[src/rtl/truth_table_scanner.sv]
// truth_table_scanner
//   Drives a 4-input function block through all 16 input codes in ascending
//   order and holds each code for DWELL clock cycles. On the last cycle of
//   each dwell it samples the block's output and stores it in a 16-entry
//   truth table. It also keeps a running count of the set entries. One
//   start pulse produces one full exhaustive sweep.
//
// Parameters
//   DWELL        clock cycles each code is held (1..16)
//
// Ports
//   clk          clock, rising edge
//   rst          asynchronous reset, active high
//   start        begin a sweep (sampled only while idle)
//   f            output of the function block under scan
//   W[3:0]       code driven to the function block
//   En           function block enable, high only while sweeping
//   truth_table  captured table, bit i = f observed for W = i
//   ones[4:0]    number of set bits in truth_table (0..16)
//   busy         high while the sweep is in progress
//   done         one-cycle pulse when a sweep completes
//
// States
//   IDLE  | waiting for start; W=0, En=0; table/ones hold last result
//   DRIVE | sweep in progress; code W held for DWELL cycles
//   DONE  | single cycle with done=1, then back to IDLE

module truth_table_scanner #(
  parameter int DWELL = 4
) (
  input  logic        clk,
  input  logic        rst,
  input  logic        start,
  input  logic        f,
  output logic [3:0]  W,
  output logic        En,
  output logic [15:0] truth_table,
  output logic [4:0]  ones,
  output logic        busy,
  output logic        done
);

  typedef enum logic [1:0] {
    IDLE  = 2'd0,
    DRIVE = 2'd1,
    DONE  = 2'd2
  } state_t;

  // Terminal count of the dwell counter; f is sampled when cnt reaches it.
  localparam logic [3:0] CNT_LAST = 4'(DWELL - 1);

  state_t     state;
  logic [3:0] cnt;

  always_ff @(posedge clk or posedge rst) begin
    if (rst) begin
      state       <= IDLE;
      cnt         <= '0;
      W           <= '0;
      En          <= 1'b0;
      truth_table <= '0;
      ones        <= '0;
      busy        <= 1'b0;
      done        <= 1'b0;
    end else begin
      case (state)
        IDLE: begin
          done <= 1'b0;
          if (start) begin
            state       <= DRIVE;
            W           <= '0;
            En          <= 1'b1;
            busy        <= 1'b1;
            cnt         <= '0;
            truth_table <= '0;
            ones        <= '0;
          end
        end

        DRIVE: begin
          if (cnt != CNT_LAST) begin
            cnt <= cnt + 4'd1;
          end else begin
            // Last cycle of the dwell: capture f for the code being driven.
            truth_table[W] <= f;
            ones           <= ones + {4'b0000, f};
            cnt            <= '0;
            if (W != 4'd15) begin
              W <= W + 4'd1;
            end else begin
              // Final code captured; release the block and report.
              W     <= '0;
              En    <= 1'b0;
              busy  <= 1'b0;
              done  <= 1'b1;
              state <= DONE;
            end
          end
        end

        DONE: begin
          done  <= 1'b0;
          state <= IDLE;
        end

        default: begin
          state <= IDLE;
          done  <= 1'b0;
          busy  <= 1'b0;
          En    <= 1'b0;
        end
      endcase
    end
  end

endmodule

[config.mk]
export PLATFORM = asap7
export DESIGN_NAME = truth_table_scanner
export DESIGN_NICKNAME = d
export VERILOG_FILES = /design/src/rtl/truth_table_scanner.sv
export SDC_FILE = /design/constraint.sdc
export NUM_CORES = 1
export LEC_CHECK = 0
export BUFFER_PORTS_ARGS = -buffer_cell BUFx3_ASAP7_75t_R
export CAP_MARGIN = 10
export CELL_PAD_IN_SITES_DETAIL_PLACEMENT = 0
export CELL_PAD_IN_SITES_GLOBAL_PLACEMENT = 1
export CORE_ASPECT_RATIO = 1.5
export CORE_MARGIN = 1.5
export CORE_UTILIZATION = 50
export CORNER = TC
export CTS_CLUSTER_DIAMETER = 40
export DETAILED_ROUTE_END_ITERATION = 10
export GPL_ROUTABILITY_DRIVEN = 0
export GPL_TIMING_DRIVEN = 0
export PLACE_DENSITY = 0.88
export SETUP_SLACK_MARGIN = 15.0
export SLEW_MARGIN = 25
export SYNTH_ARGS = -nofsm -noshare
export SYNTH_HDL_FRONTEND = slang
export SYNTH_SLANG_ARGS = --single-unit
[constraint.sdc]
# times in ps, capacitances in fF
create_clock -name clk -period 630 [get_ports clk]
set_clock_uncertainty 5 [all_clocks]
set_input_delay 126 -clock clk [delete_from_list [all_inputs] [get_ports clk]]
set_output_delay 126 -clock clk [all_outputs]
set_load 1 [all_outputs]
### Word level (Yosys, flattened, before mapping)

Index checks and enable logic that the tools add are counted.

* $add $sub $neg: 3
* magnitude comparators: 2
* equality and inequality tests: 7
* muxes and demuxes: 26
* bitwise gates (word level): 1
* reduce and logical (&&, ||, !) cells: 8

Operators with widths (number)
* 16-bit two-way mux: 2
* 16-bit case mux with 2 select lines: 1
* 16-bit bitwise mux: 1
* 4-bit two-way mux: 4
* 4-bit case mux with 2 select lines: 2
* 5-bit two-way mux: 2
* 5-bit case mux with 2 select lines: 1
* 4-bit by 1-bit adder with 4-bit output, second input constant: 2
* 1-bit two-way mux: 7
* 2-bit two-way mux: 3
* 2-bit inequality test, second input constant: 3
* 3-bit AND reduction: 2
* 5-bit by 1-bit adder with 5-bit output: 1
* 4-bit by 5-bit < comparator with 1-bit output, second input constant: 1
* 1-bit demux with 4-bit select: 1
* 4-bit by 1-bit greater-or-equal comparator with 1-bit output, second input constant: 1
* 4-bit by 2-bit inequality test with 1-bit output, second input constant: 1
* 4-bit inequality test, second input constant: 1
* 2-bit case mux with 2 select lines: 1
* 2-bit AND reduction: 2
* 4-bit AND reduction: 1
* 1-bit case mux with 3 select lines: 1
* 2-bit by 1-bit == test with 1-bit output, second input constant: 1
* 2-bit == test, second input constant: 1
* 4 further kinds: 4

* flip-flop bits (word level): 33
* output and inout bits: 28
* logic and storage cells: 54

### Depth between registers and ports, before layout

Gate-level depths: netlist (run 1).

* word-level depth: 7
* depth in mapped cells: 5
* depth with buffers taken out: 4

### Worst setup path before layout (run 1)

No wires, ideal clock.

* path type: in2reg
* start point: input port f
* end point: register ones[4]
* data arrival time: 270.4 ps
* required time: 616.3 ps
* setup slack: 345.9 ps
* stages: 5
* buffers on the path: 1
* cells stage by stage: BUFx3 INVx1 OR4x1 OA211x2 AO221x1

* cells in the longest elaborated chain, start to end: 3

RTL lines
* start: declaration: line 34 `input logic f,`
* 5-bit by 1-bit adder with 5-bit output: line 86 `ones <= ones + {4'b0000, f};`
* 5-bit two-way mux: line 81 `if (cnt != CNT_LAST) begin`
* 5-bit case mux with 2 select lines: line 66 `case (state)`
* end signal: assignment: line 86
* end: declaration: line 38 `output logic [4:0] ones,`

No other way between the ends. The select of a mux whose other input is x is not followed.
A chain may end at the register's enable or synchronous reset.

### Worst setup path after layout (run 1)

* start point: register ones[0]
* end point: output port ones[0]

No word-level cell between the ends.

==> impl_metrics.csv, run 1 <==
group,metric,value,unit
detailed_routing,vias_per_cell,6.440,
grt,grt_pass1_vias,1990,
sta,worst_pin_slew,151.3,ps
synthesis,synth_compound_area_frac,0.2470,
finish,stdcell_count,336,
sta,relSlewSlack,0.5273,
clock_network,clk_latency,51,ps
grt,gr-usage-m4,0.01938,
finish,antennaDiodeCount,0,
sta,rsz0062_at_grt,"no",
detailed_routing,ant_nets,0,
die,rows,34,
synthesis,syn_inst,198,
die,io_pins,32,
sta,fin_crit,320.9,ps
clock_network,post_cts_resized,0,
synthesis,syn_area_per_cell,0.1461,um2
clock_network,cts_buffer_depth,2,
die,core,56.51,um2
synthesis,yosys.area_share.simple,0.2193,
clock_network,clkTransAtPathRegs,31,ps
place,dp_hpwl,434.2,um
clock_network,cts_setup_buffers,0,
synthesis,synth_xor_area_frac,0,
clock_network,cts_buffers,5,
synthesis,ys_types,35,
grt,grt.busiest_layer,"M3",
place,place_ws,337.7,ps
grt,grt_pass1_wl,965,um
setup_path,required,499,ps
setup_path,r2r_start,"cnt[0]",
synthesis,synth_fa_ha_area_frac,0,
sta,setup_ws,309.1,ps
detailed_routing,wl_per_cell,1.771,um
grt,grt_use_m2,0.1258,
sta,fmax,3116,MHz
clock_network,cts_root_buf,"BUFx2",
pwr,irDropWorstVdd,1781,uV
sta,report.final.hold_viol_count,0,
clock_network,cts_hold_buffers,0,
detailed_routing,routed_wl,595,um
hold_path,hold_path_class,"reg -> reg",
flow_run,maxCapViolCount,0,
detailed_routing,dr.pass1.iters,4,
place,dp_cells,328,
setup_path,max_stage_delay,83,ps
finish,fin_nets,271,
outcome,outcome,"completed",
sta,setup_tns,0,ps
finish,area_growth,23.99,%
pwr,finalPower,0.2736,mW
synthesis,ys_seq_area_frac,0.4325,
hold_path,worstHoldStart,"done",
setup_path,arrival,190,ps
grt,grt-ovfl-total,0,
pwr,power.clock.fraction,0.169,
setup_path,critPathTopFamily,"flip-flops",
synthesis,netlist_area,28.93,um2
setup_path,critical_path_peak_fanout,6,
synthesis,synth_comb_area_leader,"compound AO/OA/AOI/OAI gates",
pwr,power.switching,0.1014,mW
setup_path,crit_slowest_cell,"DFFASRHQNx1",
grt,grtUsagem3,0.1490,
synthesis,ys_ff_latch,33,
clock_network,clkSinkCount,33,
synthesis,yosys_warnings,1,
grt,grt_max_degree,34,
place,io_buffers,30,
pwr,p_per_area,7629,mW/mm2
setup_path,critPathCaptureType,"primary output",
synthesis,async_flop_share,1.000,
setup_path,cp-start-kind,"flop",
setup_path,worst-setup-path-type,"reg -> out",
sta,finalCritPeriodShare,0.5094,
pwr,sequentialPowerShare,0.338,
setup_path,critPathBufInv,2,
sta,slew_viol_final,0,
die,fp.dieH,12.32,um
setup_path,path_cells,"INVx1 -> BUFx3",
pwr,p_leak,30.85,nW
die,die_x,9.210,um
grt,grt_use_total,0.06487,
pwr,combPwrFrac,0.493,
setup_path,r2r_setup_slack,361,ps
clock_network,cts_tree,"built",
clock_network,h-tree-depth,2,
die,initial_core_util,0.5119,
synthesis,yosys_most_used_dff,"DFFASRHQNx1",
detailed_routing,drtIter0Drc,84,
detailed_routing,drc,0,
detailed_routing,via_count,2164,
finish,layout-drive-gt1-share,0.3806,
setup_path,cp-startpoint,"ones[0]",
finish,final_cell_mix,"33 x DFFASRHQNx1, 33 x TIEHIx1, 33 x BUFx3, 25 x INVx1, 19 x NOR2x1",
pwr,swShare,0.3708,
pwr,intPower,0.1721,mW
sta,setup_violations,0,
die,dieArea,113.4,um2
state kept, by name, indices dropped and copies added (netlist names):
register and cells:
W 4, busy 1, cnt 4, done 1
ones 5, state 2, truth_table 16
kinds of logic after synthesis:
logic type      count (synthesis)
compound gates                 56
other cells                     1
flops                          33
buf+inv                        44
simple gates                   64
cell usage after synthesis, types with 3 or more instances:
library cell,number,area share
NOR2x1,19,0.057
NAND2x1,7,0.021
OAI21x1,3,0.012
AND3x1,11,0.033
OA211x2,18,0.073
BUFx2,3,0.0076
AO21x1,5,0.015
BUFx6f,3,0.015
AO221x1,10,0.050
BUFx3,3,0.0091
INVx1,26,0.039
OR3x1,6,0.018
DFFASRHQNx1,33,0.43
AND4x1,5,0.018
BUFx4f,4,0.016
OR2x6,3,0.018
OA21x2,5,0.018
AO221x2,10,0.055
final timing paths:
check	depth (start not counted)	endpoint
worst max-delay path	2	ones[0]
worst min-delay path	1	done
worst max register to register	5	truth_table[12]
worst min register to register	1	done
max in group asynchronous	2	cnt[1]
min in group asynchronous	2	ones[3]
power by group through the flow:
stage               logic [mW]  registers (mW)  clock network [mW]
finish                   0.135          0.0924              0.0463
detailed placement       0.135          0.0944                   0
global route             0.142          0.0934              0.0492
floorplan                0.107          0.0929                   0
CTS                      0.135          0.0924              0.0472
global placement         0.134          0.0943                   0
cell type report:
class,count,area (um2)
Buffer,13,1.385
Clock buffer,8,0.9185
Fill cell,357,20.65
Inverter,31,1.516
Multi-Input combinational cell,120,13.49
Sequential cell,33,12.51
Tap cell,68,1.983
Tie cell,33,1.443
Timing Repair Buffer,30,2.624
per-layer routing:
metal  part of all wire  wire length, um  vias up
M1                    -                -      810
M2                 0.35              210     1212
M3                 0.55              327      120
M4                0.067               40       22
M5                0.027               16        0
M6                    0                0        0
M7                    0                0        -
metrics by stage:
step	utilization	hold slack (ps)	cell area [um2]
5_1_grt	0.6347	54.94	35.87
3_3_place_gp	0.6182	53.50	34.93
3_5_place_dp	0.6184	53.88	34.95
2_1_floorplan	-	51.52	30.33
6_report	0.6347	52.14	35.87
4_1_cts	0.6347	52.58	35.87
(Power assumes the default switching activity.)
==> run 2, diff against run 1 <==
CORE_UTILIZATION = 46   (was 50)
PLACE_DENSITY = 0.83   (was 0.88)
clock period = 300 ps   (was 630 ps; I/O delays follow)
==> impl_metrics.csv, run 2 (same netlist as run 1, synthesis figures left out) <==
group,metric,value,unit
outcome,outcome,"completed",
setup_path,rr_worst_depth,5,
finish,regMostFlops,"truth_table",
setup_path,critical_path_peak_fanout,10,
die,io_pins,32,
detailed_routing,routed_wl,595,um
sta,worst_pin_slew,145.9,ps
finish,final_cell_mix,"33 x DFFASRHQNx1, 33 x TIEHIx1, 33 x BUFx3, 25 x INVx1, 19 x NOR2x1",
detailed_routing,vias_per_cell,6.311,
setup_path,worst-setup-path-type,"reg -> reg",
clock_network,cts_buffers,5,
grt,gr-usage-m4,0.02221,
setup_path,r2r_setup_slack,32,ps
detailed_routing,drc,0,
setup_path,critPathCaptureType,"flop",
pwr,irDropWorstVdd,4004,uV
setup_path,arrival,299,ps
finish,multi_input_area,13.49,um2
sta,fin_crit,267.6,ps
setup_path,r2r_start,"cnt[0]",
detailed_routing,dr.pass1.iters,4,
die,rows,35,
setup_path,rr_endpoint,"truth_table[10]",
pwr,p_per_area,16010,mW/mm2
finish,seqCellArea,12.51,um2
die,fp.dieH,12.71,um
grt,grt_pass1_wl,955,um
sta,slew_viol_final,0,
clock_network,post_cts_resized,0,
finish,area_growth,24.19,%
clock_network,cts_buffer_depth,2,
flow_run,maxCapViolCount,0,
clock_network,clkSinkCount,33,
clock_network,cts_setup_buffers,0,
grt,grt.busiest_layer,"M3",
detailed_routing,wl_per_cell,1.760,um
die,initial_core_util,0.4764,
place,dp_hpwl,437.5,um
detailed_routing,drtIter0Drc,62,
grt,grtUsagem3,0.1389,
sta,setup_tns,0,ps
finish,filler_cell_count,360,
grt,grt_use_total,0.06164,
sta,setup_ws,32.43,ps
die,dieArea,120.4,um2
sta,relSlewSlack,0.5442,
clock_network,clkTransAtPathRegs,33,ps
place,place_ws,36.50,ps
grt,grt_use_m2,0.1196,
clock_network,cts_tree,"built",
clock_network,h-tree-depth,2,
pwr,p_leak,30.85,nW
clock_network,clk_latency,53,ps
sta,report.final.hold_viol_count,0,
detailed_routing,ant_nets,0,
finish,fin_nets,271,
setup_path,cp-start-kind,"flop",
place,io_buffers,30,
grt,grt_pass1_vias,2007,
clock_network,cts_root_buf,"BUFx2",
sta,finalCritPeriodShare,0.8919,
detailed_routing,via_count,2133,
setup_path,cp-startpoint,"cnt[0]",
clock_network,cts_hold_buffers,0,
finish,layout-drive-gt1-share,0.3806,
sta,rsz0062_at_grt,"no",
setup_path,required,331,ps
die,core,60.73,um2
grt,grt_max_degree,34,
finish,largest_register_ff_count,16,
die,die_x,9.474,um
finish,antennaDiodeCount,0,
hold_path,hold_path_class,"in -> async",
finish,largestRegisters,"truth_table (16), ones (5)",
sta,setup_violations,0,
grt,grt-ovfl-total,0,
sta,fmax,3737,MHz
==> run 2: cell counts in the layout (fill, tap and decap cells not counted) <==
Identical to the previous run, type by type.
==> run 2: worst max path at each step <==
stage	slack, ps	cells past startpoint	endpoint
floorplan	53	5	truth_table[10]
global placement	37	5	truth_table[13]
detailed placement	37	5	truth_table[14]
CTS	31	5	truth_table[14]
global route	27	5	truth_table[14]
finish	32	5	truth_table[10]
==> run 2: power breakdown <==
| part | leakage [nW] | internal (mW) | switching, mW |
|---|---|---|---|
| sequential | 6.45 | 0.165 | 0.0288 |
| combinational | 23.3 | 0.143 | 0.140 |
| clock | 1.13 | 0.0531 | 0.0448 |
==> run 2: final cells by class <==
type / count / share of cell area
tie: 33 / 0.04018
tap: 70 / 0.05682
sequential: 33 / 0.3482
timing repair buffer: 30 / 0.07305
inverter: 31 / 0.04221
clock buffer: 8 / 0.02557
buffer: 13 / 0.03856
multi-input combinational: 120 / 0.3754
==> run 2: stage by stage <==
stage / hold WS, ps / cells / area [um2] / power, mW / utilization
2_1_floorplan: 51.52 / 230 / 30.33 / 0.4196 / -
3_3_place_gp: 53.74 / 330 / 34.99 / 0.4794 / 0.5762
3_5_place_dp: 54.02 / 330 / 35.01 / 0.4822 / 0.5765
4_1_cts: 31.30 / 338 / 35.93 / 0.5783 / 0.5916
5_1_grt: 29.43 / 338 / 35.93 / 0.5966 / 0.5916
6_report: 28.35 / 338 / 35.93 / 0.5753 / 0.5916
==> run 2: worst max-delay path, stage by stage, from the launching register on <==
cell	delay, ps
DFFASRHQNx1	86
OR2x6	43
NOR2x2	21
AND3x2	38
BUFx4f	26
AO221x2	30
==> run 2: routing by layer <==
| layer | wire length, um | up-vias |
|---|---|---|
| M5 | 15 | 0 |
| M2 | 212 | 1215 |
| M6 | 0 | 0 |
| M1 | - | 810 |
| M3 | 329 | 87 |
| M4 | 38 | 21 |
| M7 | 0 | - |
==> run 3, diff against run 2 <==
ABC_AREA = 1   (was unset)
CTS_CLUSTER_SIZE = 20   (was unset)
==> impl_metrics.csv, run 3 <==
group,metric,value,unit
clock_network,cts_setup_buffers,0,
detailed_routing,drtIter0Drc,43,
detailed_routing,ant_nets,0,
synthesis,synth_compound_area_frac,0.1594,
detailed_routing,drc,0,
setup_path,cp-start-kind,"flop",
grt,grt_pass1_vias,2090,
synthesis,synth.top_cells.by_count,"44 x NAND2x1, 41 x NOR2x1, 35 x INVx1",
synthesis,async_flop_share,1.000,
pwr,power.clock.fraction,0.140,
die,io_pins,32,
sta,slew_viol_final,0,
clock_network,cts_tree,"built",
pwr,power.switching,0.2512,mW
pwr,sequentialPowerShare,0.312,
finish,regMostFlops,"truth_table",
setup_path,worst-setup-path-type,"reg -> reg",
finish,final_cell_mix,"44 x NAND2x1, 41 x NOR2x1, 34 x INVx1, 34 x BUFx3",
synthesis,syn_inst,244,
place,dp_hpwl,435.1,um
finish,filler_cell_count,417,
clock_network,h-tree-depth,2,
finish,largestRegisters,"truth_table (16), ones (5)",
pwr,swShare,0.4671,
sta,rsz0062_at_grt,"no",
die,die_x,9.811,um
pwr,irDropWorstVdd,2891,uV
synthesis,synth_xor_area_frac,0.005009,
synthesis,yosys.area_share.simple,0.3465,
clock_network,cts_hold_buffers,0,
grt,grt_pass1_wl,962,um
finish,layout-drive-gt1-share,0.1975,
die,core,67.43,um2
finish,largest_register_ff_count,16,
pwr,finalPower,0.5379,mW
synthesis,ys_seq_area_frac,0.3907,
detailed_routing,vias_per_cell,5.456,
sta,worst_pin_slew,147.3,ps
sta,setup_violations,0,
setup_path,critical_path_peak_fanout,10,
die,dieArea,129.7,um2
sta,fmax,3727,MHz
synthesis,synth_area_leaders,"DFFASRHQNx1 39%, NAND2x1 12%, NOR2x1 11%",
sta,relSlewSlack,0.5397,
synthesis,ys_ff_latch,33,
finish,stdcell_count,388,
clock_network,cts_root_buf,"BUFx2",
grt,grt_use_total,0.05722,
finish,area_growth,21.54,%
flow_run,maxCapViolCount,0,
pwr,intPower,0.2866,mW
place,placed_area,38.30,um2
detailed_routing,routed_wl,561,um
finish,final_cell_area,38.91,um2
setup_path,arrival,300,ps
sta,holdWs,28.03,ps
setup_path,required,332,ps
synthesis,synth_fa_ha_area_frac,0,
setup_path,critPathCaptureType,"flop",
clock_network,cts_buffer_depth,2,
detailed_routing,via_count,2117,
clock_network,clk_latency,53,ps
outcome,outcome,"completed",
synthesis,ys_types,24,
die,initial_core_util,0.4748,
finish,fin_nets,318,
synthesis,yosys_most_used_dff,"DFFASRHQNx1",
detailed_routing,wl_per_cell,1.446,um
sta,finalCritPeriodShare,0.8943,
setup_path,r2r_setup_slack,32,ps
synthesis,netlist_area,32.02,um2
synthesis,synth_most_common_cell,"NAND2x1",
pwr,p_per_area,13820,mW/mm2
synthesis,synth_comb_area_leader,"simple AND/OR/NAND/NOR gates",
synthesis,syn_area_per_cell,0.1312,um2
synthesis,yosys_warnings,1,
die,fp.dieH,13.22,um
hold_path,hold_path_class,"in -> async",
sta,setup_tns,0,ps
grt,grt_max_degree,34,
finish,layout_commonest_cell,"NAND2x1",
pwr,p_leak,28.68,nW
sta,report.final.hold_viol_count,0,
sta,fin_crit,268.3,ps
clock_network,cts_buffers,5,
grt,grt-ovfl-total,0,
finish,antennaDiodeCount,0,
die,rows,37,
synthesis,yosysTopAreaCellShare,0.3907,
place,io_buffers,31,
clock_network,post_cts_resized,0,
detailed_routing,dr.pass1.iters,2,
pwr,combPwrFrac,0.548,
synthesis,yosysTopAreaCell,"DFFASRHQNx1",
place,dp_cells,381,
clock_network,clkSinkCount,33,
clock_network,clkTransAtPathRegs,33,ps
run 3: changes by cell type after synthesis, moves of 6 or more:
cell / change
NAND3x1: +15
NAND2x1: +37
OA211x2: -18
AO221x1: -10
INVx1: +9
AND3x1: -7
AO221x2: -10
AOI21x1: +6
NOR2x1: +22
OAI21x1: +23
run 3: critical path, cell delays in order, from the launching register on:
cell and delay (ps):
DFFASRHQNx1 83, INVx2 17, NOR2x2 32, NAND2x1 27, INVx3 25, BUFx6f 31
NAND3x1 15, NAND2x1 12
run 3: stage by stage:
step | util | setup WS (ps)
2_1_floorplan | - | 53.93
3_3_place_gp | 0.5678 | 33.34
3_5_place_dp | 0.5680 | 32.13
4_1_cts | 0.5771 | 30.04
5_1_grt | 0.5771 | 21.62
6_report | 0.5771 | 31.70
run 3: cell type report:
class	instances	area, um2	area share
multi-input cells	158	16.36	0.4204
inverters	41	1.910	0.04908
plain buffers	11	1.210	0.03110
well taps	74	2.158	0.05545
flip-flops and latches	33	12.51	0.3215
tie cells	33	1.443	0.03709
repair buffers	31	2.712	0.06969
clock buffers	7	0.6124	0.01574
run 3: metal layers:
layer  global-route usage  part of all wire  wire length [um]
M2                 0.1036              0.34               193
M7                      0                 0                 0
M3                 0.1305              0.56               316
M6                      0                 0                 0
M5                0.01982             0.029                16
M4                0.02195             0.061                34
run 3: final timing paths:
check,cells past startpoint,from,end
worst max-delay path,7,state[1],truth_table[13]
min in group clk,3,start,cnt[1]
worst min register to register,1,ones[4],ones[4]
worst max register to register,7,state[1],truth_table[13]
worst min-delay path,2,rst,cnt[2]
max in group asynchronous,2,rst,truth_table[8]
run 3: logic make-up (layout without fill, tap and decap cells):
logic type / Yosys count / in the layout
AOI/OAI and AO/OA: 45 / 45
xor gates and xnor gates: 1 / 1
buffers and inverters: 52 / 90
DFF: 33 / 33
other: 1 / 33
and+or+nand+nor: 112 / 112
run 3: power by group through the flow:
stage	clock network (mW)	registers [mW]	logic [mW]
2_1_floorplan	0	0.169	0.240
3_3_place_gp	0	0.171	0.296
3_5_place_dp	0	0.171	0.298
4_1_cts	0.0777	0.168	0.299
5_1_grt	0.0834	0.170	0.311
6_report	0.0754	0.168	0.295
